**src/rtl/counter_ctrl_pkg.sv**
```systemverilog
// Shared types, direction constants and modular-distance helper for the seek counter.
package counter_ctrl_pkg;

  typedef enum logic [1:0] {IDLE, SEEK, DONE} state_e;

  localparam logic DIR_UP   = 1'b0;
  localparam logic DIR_DOWN = 1'b1;

  // Steps needed to go upward from a to b, modulo 2**width.
  function automatic logic [31:0] distance(input logic [31:0] a, input logic [31:0] b,
                                           input int unsigned width);
    logic [31:0] mask;
    mask = (width >= 32) ? 32'hffff_ffff : ((32'd1 << width) - 32'd1);
    return (b - a) & mask;
  endfunction

endpackage

```
**src/rtl/updown_step_counter.sv**
```systemverilog
// Wrapping up/down counter that moves by 1 or 2 per enabled clock.
module updown_step_counter
  import counter_ctrl_pkg::*;
#(
  parameter int unsigned WIDTH = 4
) (
  input  logic             clk,
  input  logic             rst,
  input  logic             en,
  input  logic             step2,
  input  logic             down,
  output logic [WIDTH-1:0] q
);

  logic [WIDTH-1:0] q_q, q_d, step;

  always_comb begin
    step = step2 ? WIDTH'(2) : WIDTH'(1);
    q_d  = q_q;
    if (en) begin
      q_d = (down == DIR_DOWN) ? (q_q - step) : (q_q + step);
    end
  end

  always_ff @(posedge clk or posedge rst) begin
    if (rst) begin
      q_q <= '0;
    end else begin
      q_q <= q_d;
    end
  end

  assign q = q_q;

endmodule

```
**src/rtl/counter_seek_arbiter.sv**
```systemverilog
// Two-requester round-robin front end that seeks a shared step counter to a requested target.
module counter_seek_arbiter
  import counter_ctrl_pkg::*;
#(
  parameter int unsigned WIDTH = 4
) (
  input  logic             clk,
  input  logic             rst,
  input  logic [1:0]       req_valid,
  input  logic [WIDTH-1:0] req_target0,
  input  logic [WIDTH-1:0] req_target1,
  output logic [1:0]       req_ready,
  output logic [WIDTH-1:0] count,
  output logic             busy,
  output logic             done,
  output logic             done_id
);

  state_e state_q, state_d;

  logic [WIDTH-1:0] tgt_q, tgt_d;
  logic             id_q, id_d;
  logic             last_q, last_d;
  logic             dir_q, dir_d;

  logic             grant;
  logic             hs;
  logic [WIDTH-1:0] sel_tgt;
  logic [WIDTH-1:0] up_dist, dn_dist;
  logic [WIDTH-1:0] rem;
  logic             cnt_en, cnt_step2;

  // Contention goes to whoever was not served last.
  always_comb begin
    grant   = (req_valid == 2'b11) ? ~last_q : req_valid[1];
    hs      = (state_q == IDLE) && (req_valid != 2'b00);
    sel_tgt = grant ? req_target1 : req_target0;
    up_dist = WIDTH'(distance(32'(count), 32'(sel_tgt), WIDTH));
    dn_dist = WIDTH'(distance(32'(sel_tgt), 32'(count), WIDTH));
    rem     = (dir_q == DIR_UP) ? WIDTH'(distance(32'(count), 32'(tgt_q), WIDTH))
                                : WIDTH'(distance(32'(tgt_q), 32'(count), WIDTH));
  end

  always_comb begin
    tgt_d  = tgt_q;
    id_d   = id_q;
    last_d = last_q;
    dir_d  = dir_q;
    if (hs) begin
      tgt_d  = sel_tgt;
      id_d   = grant;
      last_d = grant;
      dir_d  = (up_dist <= dn_dist) ? DIR_UP : DIR_DOWN;
    end
  end

  always_ff @(posedge clk or posedge rst) begin
    if (rst) begin
      tgt_q  <= '0;
      id_q   <= 1'b0;
      last_q <= 1'b1;
      dir_q  <= DIR_UP;
    end else begin
      tgt_q  <= tgt_d;
      id_q   <= id_d;
      last_q <= last_d;
      dir_q  <= dir_d;
    end
  end

  always_ff @(posedge clk or posedge rst) begin
    if (rst) begin
      state_q <= IDLE;
    end else begin
      state_q <= state_d;
    end
  end

  always_comb begin
    state_d = state_q;
    unique case (state_q)
      IDLE:    if (hs) state_d = SEEK;
      SEEK:    if (rem == '0) state_d = DONE;
      DONE:    state_d = IDLE;
      default: state_d = IDLE;
    endcase
  end

  always_comb begin
    req_ready = 2'b00;
    busy      = 1'b0;
    done      = 1'b0;
    done_id   = 1'b0;
    cnt_en    = 1'b0;
    cnt_step2 = 1'b0;
    unique case (state_q)
      IDLE: begin
        if (hs) req_ready = grant ? 2'b10 : 2'b01;
      end
      SEEK: begin
        busy      = 1'b1;
        cnt_en    = (rem != '0);
        cnt_step2 = (rem >= WIDTH'(2));
      end
      DONE: begin
        busy    = 1'b1;
        done    = 1'b1;
        done_id = id_q;
      end
      default: ;
    endcase
  end

  updown_step_counter #(
    .WIDTH(WIDTH)
  ) u_counter (
    .clk  (clk),
    .rst  (rst),
    .en   (cnt_en),
    .step2(cnt_step2),
    .down (dir_q),
    .q    (count)
  );

endmodule

```
**config.mk**
```make
export PLATFORM = ihp-sg13g2
export DESIGN_NAME = counter_seek_arbiter
export DESIGN_NICKNAME = d
export VERILOG_FILES = /design/src/rtl/counter_ctrl_pkg.sv /design/src/rtl/updown_step_counter.sv /design/src/rtl/counter_seek_arbiter.sv
export SDC_FILE = /design/constraint.sdc
export NUM_CORES = 1
export LEC_CHECK = 0
export BUFFER_PORTS_ARGS = -buffer_cell sg13g2_buf_2
export CAP_MARGIN = 20
export CORE_AREA = 30 30 93 96
export DETAILED_ROUTE_END_ITERATION = 16
export DIE_AREA = 0 0 123 126
export HOLD_SLACK_MARGIN = 0.03
export MAX_ROUTING_LAYER = Metal4
export PLACE_DENSITY = 0.75
export SETUP_SLACK_MARGIN = 0.15
export SLEW_MARGIN = 10
export SYNTH_ARGS = -nofsm -noshare
export SYNTH_HDL_FRONTEND = slang
export SYNTH_SLANG_ARGS = --single-unit
export TNS_END_PERCENT = 30
```
**constraint.sdc**
```tcl
create_clock -name clk -period 3.1 [get_ports clk]
set_input_delay 0.155 -clock clk [delete_from_list [all_inputs] [get_ports clk]]
set_output_delay 0.155 -clock clk [all_outputs]
set_load 0.02 [all_outputs]
```
==> results.toml, run 1 <==
[global_route]
grt_first_pass_wirelength_um = 6250
grt_pass1_vias = 994
grt_usage_pct = 4.91
grt-ovfl-total = 0
antenna_found_initial = 0
grt_start_max_net_pins = 9

[cts]
post_cts_resized = 0
postCtsSetupBuffers = 0
cts_buffers = 3
ctsLongestPathBuffers = 2
cts_tree = "built"
cts_max_level = 1
clkLatencyLatePin_ps = 180
cts-root-buf = "buf_2"
cts_hold_buf = 0
clk_pin_slew_ps = 80
cts_num_sinks = 13

[sta]
slew_headroom_pct = 87.1
fin_hold_ws_ps = 264
hold_viol = 0
finClkSkew_ps = 6.62
rsz0062_at_grt = "no"
fin_tns_setup_ps = 0
worstMarginPinSlew_ps = 323
setup_slack_ps = 1770
setup_viol = 0
max_freq_ghz = 0.750
fin_crit_ps = 1330
drv_fanout = 0
drv_slew = 0
post-route-period-util_pct = 43.0

[critical_path]
startpoint = "u_counter.q[1]"
cp.arrival_ps = 1410
cp_num_buf_inv = 2
critPathSlowestCell = "dfrbpq_1"
reg2reg_slack_ps = 1770
r2r_end = "u_counter.q[2]"
worstReg2RegStart = "u_counter.q[1]"
startpoint_type = "register"
worstPathRequired_ps = 3180
crit_family = "compound AO/OA/AOI/OAI gates"
crit_end = "u_counter.q[2]"
worstSetupPathType = "register to register"
cp_slowest_stage_delay_ps = 260
cp_cell_sequence = "buf_1 > inv_1 > o21ai_1 > a22oi_1 > a21oi_2 > mux2_1 > and3_1"
end_kind = "register"
path_max_fanout = 8
reg2reg_depth = 7
cp.depth = 7

[detailed_routing]
route.metal4.wl_um = 203
wire_per_inst_um = 24.9
initialDrtViolationCount = 69
wl_metal2_um = 2010
dr_wl_metal3_um = 1790
routed_via_density = 6.61
antenna_left = 0
drc = 0
num_vias = 1065
wl_um = 4010
drtPass1Iterations = 4

[pwr]
power_density_nw_per_um2 = 490
vdd_drop_max_mv = 3.29
p_leak_uw = 0.128
finalPower_uw = 1030

[layout]
drive_above_1_share_pct = 17.4
area_growth_pct = 8.65
fin_util_pct = 52.3
nets = 174
diodes = 0

[placement]
port_buffers = 20
pre_cts_slack_ps = 1800
place.gp.congestion = 0.625
hpwl_um = 3270

[min_path]
hold_path.class = "input port to register"
min_path_cells = 3

[yosys]
yosysWarnings = 1
synth_seq_cells = 13
yosysUniqueCellTypes = 29
synthCells = 136
yosysSeqAreaShare_pct = 33.0
synth_area_per_cell_sq_um = 14.2
synthesis.nets = 148
synthesis.area_sq_um = 1930

[floorplan]
start_util_pct = 48.1
die_height_um = 126
dieArea_sq_um = 15500
core-area_sq_um = 4010
io-pin-count = 21
die_x_um = 123
n_tap_cell = 0
rows = 17

[run_status]
status = "complete, no violations"

[flow_run]
drv_cap = 0
[worst reg2reg max path, stage delays in order (launching register included)]
cell      delay [ps]
dfrbpq_1         260
buf_1            190
inv_1            150
o21ai_1           90
a22oi_1          120
a21oi_2          160
mux2_1           190
and3_1            70
[worst min path at each step]
stage | from | end | slack, ps
after floorplan | tgt_q[2] | tgt_q[2] | 290
after global placement | id_q | id_q | 300
after detailed placement | id_q | id_q | 310
after CTS | req_target1[3] | tgt_q[3] | 260
after global routing | req_target1[3] | tgt_q[3] | 260
final | req_target1[3] | tgt_q[3] | 260
[cells in the final DEF (no fill, tap or decap)]
master	n
buf_2	23
o21ai_1	18
nor2_1	14
dfrbpq_1	13
nor2b_1	12
inv_1	9
a21oi_1	9
mux2_1	8
a22oi_1	7
nand2_1	7
nand2b_1	6
xor2_1	4
buf_1	4
nand3_1	3
a21o_1	3
nor2b_2	2
or2_1	2
a221oi_1	2
mux2_2	2
nor4_1	2
nand3b_1	2
and2_1	2
nor3_1	2
xnor2_1	1
and4_1	1
a21oi_2	1
or4_1	1
and3_1	1
[Yosys cell counts]
library cell | count | area, sq um
a21o_1 | 3 | 38.1
a21oi_1 | 9 | 81.6
a21oi_2 | 1 | 14.5
a221oi_1 | 2 | 29.0
a22oi_1 | 7 | 75.9
and2_1 | 2 | 18.1
and3_1 | 1 | 12.7
and4_1 | 1 | 14.5
buf_1 | 1 | 7.26
buf_16 | 1 | 45.4
buf_8 | 1 | 23.6
dfrbpq_1 | 13 | 637
inv_1 | 8 | 43.5
mux2_1 | 8 | 145
mux2_2 | 2 | 39.9
nand2_1 | 7 | 50.8
nand2b_1 | 6 | 54.4
nand3_1 | 3 | 27.2
nand3b_1 | 2 | 25.4
nor2_1 | 14 | 102
nor2b_1 | 12 | 109
nor2b_2 | 2 | 25.4
nor3_1 | 2 | 18.1
nor4_1 | 2 | 21.8
o21ai_1 | 18 | 163
or2_1 | 2 | 18.1
or4_1 | 1 | 14.5
xnor2_1 | 1 | 14.5
xor2_1 | 4 | 58.1
[where the power goes]
part | total, uW | internal, uW | switching [uW]
Sequential | 402 | 345 | 56.8
Combinational | 569 | 258 | 310
Clock | 56.6 | 20.5 | 36.0
[kinds of logic (layout without fill, tap and decap cells)]
group / Yosys count / count (layout) / synth area share [%]
AO/OA/AOI/OAI: 40 / 40 / 20.9
XOR/XNOR: 5 / 5 / 3.76
buffers and inverters: 11 / 36 / 6.21
flip-flops: 13 / 13 / 33.0
multiplexers: 10 / 10 / 9.60
AND/OR/NAND/NOR: 57 / 57 / 26.5
[metrics by stage]
step	instances	area [sq um]
finish	161	2100
global route	161	2100
CTS	161	2100
detailed placement	157	2060
global placement	157	2060
floorplan	136	1930
[layout make-up]
class	instances	area (sq um)
Sequential cell	13	637
Clock inverter	1	5.44
Multi-Input combinational cell	112	1170
Clock buffer	3	27.2
Inverter	8	43.5
Timing Repair Buffer	24	210
Fill cell	243	1910
[routing by layer]
layer / vias up / track usage (%) / part of all wire (%)
Metal1: 541 / - / -
Metal4: 0 / 0 / 5.1
Metal2: 480 / 9.11 / 50
Metal3: 44 / 5.45 / 45
Metal5: - / - / 0
[sequential cells by signal (all words and copies together), names as in the netlist]
register and flops:
tgt_q 4, u_counter.q 4, state_q 2, dir_q 1, id_q 1, last_q 1
Note: power is estimated with default switching activity, not from simulation.
==> run 2: changes to the inputs <==
Settings changed: PLACE_DENSITY 0.75 to 0.78.
Clock period 3.1 ns to 1.2 ns, I/O delays scaled along.
==> run 2 against run 1 <==
Against the previous run:
- the flow now finishes with violations (setup timing)
- clock skew increased by 4.5 ps
- hold slack got worse by 90 ps
- via count increased by 12%
- cell count increased by 12%
- worst setup slack got worse by 1800 ps
- count of clock-buffer cells in the layout unchanged
- combinational power increased to 3.1 times the previous value
- critical path depth decreased by 1
- global-route usage increased by 0.66 points
- sequential power increased to 2.6 times the previous value
- maximum frequency increased by 10%
==> results.toml, run 2 (synthesis results as in run 1) <==
[detailed_routing]
drc = 0
wire_per_inst_um = 25.4
antenna_left = 0
drtPass1Iterations = 4
num_vias = 1191
initialDrtViolationCount = 168
routed_via_density = 6.58
wl_um = 4600

[placement]
place.gp.congestion = 0.594
place_inst = 167
hpwl_um = 3440
placed_area_sq_um = 2160
port_buffers = 20

[run_status]
status = "finished with violations"
violations = "setup timing"

[critical_path]
worstPathRequired_ps = 1280
path_max_fanout = 8
reg2reg_slack_ps = -10
end_kind = "register"
worstReg2RegStart = "u_counter.q[0]"
startpoint = "u_counter.q[0]"
worstSetupPathType = "register to register"
crit_end = "u_counter.q[2]"
startpoint_type = "register"
reg2reg_depth = 6
r2r_end = "u_counter.q[2]"
cp.arrival_ps = 1290

[pwr]
swShare_pct = 39.5
power.internal_uw = 1810
p_seq_share_pct = 35.0
p_leak_uw = 0.117
clkPwrFrac_pct = 5.3
switchingPower_uw = 1180
power_density_nw_per_um2 = 1280
vdd_drop_max_mv = 8.13
combPwrFrac_pct = 59.7

[layout]
nFillCells = 229
area_growth_pct = 20.3
stdcell_count = 181
drive_above_1_share_pct = 26.0
diodes = 0
final_common_cell = "buf_2"
nets = 194
fin_area_sq_um = 2320
layout_common_cells = "25 x buf_2, 20 x buf_1, 18 x o21ai_1"

[floorplan]
core-area_sq_um = 4010
start_util_pct = 48.1
die_x_um = 123
n_tap_cell = 0
dieArea_sq_um = 15500
rows = 17
die_height_um = 126
io-pin-count = 21

[global_route]
grt_first_pass_wirelength_um = 7030
antenna_found_initial = 0
grt_usage_pct = 5.57
grt_start_max_net_pins = 9
grt_pass1_vias = 1103
grt-ovfl-total = 0

[sta]
setup_slack_ps = -12.5
setup_viol = 1
post-route-period-util_pct = 101
fin_tns_setup_ps = -12.5
fin_crit_ps = 1210
fin_hold_ws_ps = 175
finClkSkew_ps = 11.1
max_freq_ghz = 0.825
rsz0062_at_grt = "yes"
hold_viol = 0
worstMarginPinSlew_ps = 252
drv_slew = 0
slew_headroom_pct = 89.9
drv_fanout = 0

[cts]
ctsLongestPathBuffers = 2
clk_pin_slew_ps = 90
cts_buffers = 3
cts_num_sinks = 13
cts-root-buf = "buf_2"
cts_tree = "built"
cts_max_level = 1
clkLatencyLatePin_ps = 190

[flow_run]
drv_cap = 0

[min_path]
hold_path.class = "input port to register"
run 2: worst min path at each step:
| stage | end | slack [ps] | startpoint | cells past startpoint |
|---|---|---|---|---|
| after global placement | id_q | 300 | id_q | 1 |
| after global routing | tgt_q[3] | 170 | req_target0[3] | 3 |
| final | tgt_q[3] | 170 | req_target1[3] | 3 |
| after CTS | tgt_q[1] | 150 | req_target1[1] | 4 |
| after floorplan | tgt_q[2] | 260 | req_target1[2] | 2 |
| after detailed placement | id_q | 310 | id_q | 1 |
run 2: what timing repair did:
action                                 in CTS  in global routing
setup buffers                               5                  5
setup endpoints to repair                   8                 12
gates cloned                                0                  0
gates resized for setup                     2                 14
endpoints found under the hold margin       0                  0
hold buffers                                0                  0
pin swaps                                   2                  9
run 2: layer usage:
layer	wire, um	up-vias	GRT usage (%)	share of wire, %
Metal3	1750	85	5.61	38
Metal5	0	-	-	0
Metal2	2470	529	11.1	54
Metal1	-	577	-	-
Metal4	375	0	0.0299	8.2
run 2: layout make-up:
cell class / count / area [sq um] / share of cell area [%]
flip-flops and latches: 13 / 650 / 28.0
clock inverters: 1 / 5.44 / 0.235
multi-input cells: 112 / 1210 / 52.1
inverters: 8 / 47.2 / 2.03
clock buffers: 3 / 27.2 / 1.17
repair buffers: 44 / 383 / 16.5
run 2: per-stage QoR:
step                      setup slack (ps)  utilization (%)  power, uW
after detailed placement              8.30             53.8       2630
after global routing                 -74.1             57.9       3180
after CTS                             7.65             55.9       2840
after floorplan                       39.2                -       2260
final                                -12.5             57.9       2980
after global placement                30.3             53.8       2580
run 2: worst max-delay path, cell delays in order (launching register included):
cell and delay (ps):
dfrbpq_2 230, nor2b_2 210, a221oi_1 130, and4_1 130
a21oi_2 140, mux2_1 200, and3_1 70
run 2: power by group through the flow:
stage          registers, uW  logic, uW  clock network (uW)
2_1_floorplan           1060       1200                   0
3_3_place_gp            1030       1550                   0
3_5_place_dp            1040       1590                   0
4_1_cts                 1030       1660                 160
5_1_grt                 1060       1940                 182
6_report                1040       1780                 159
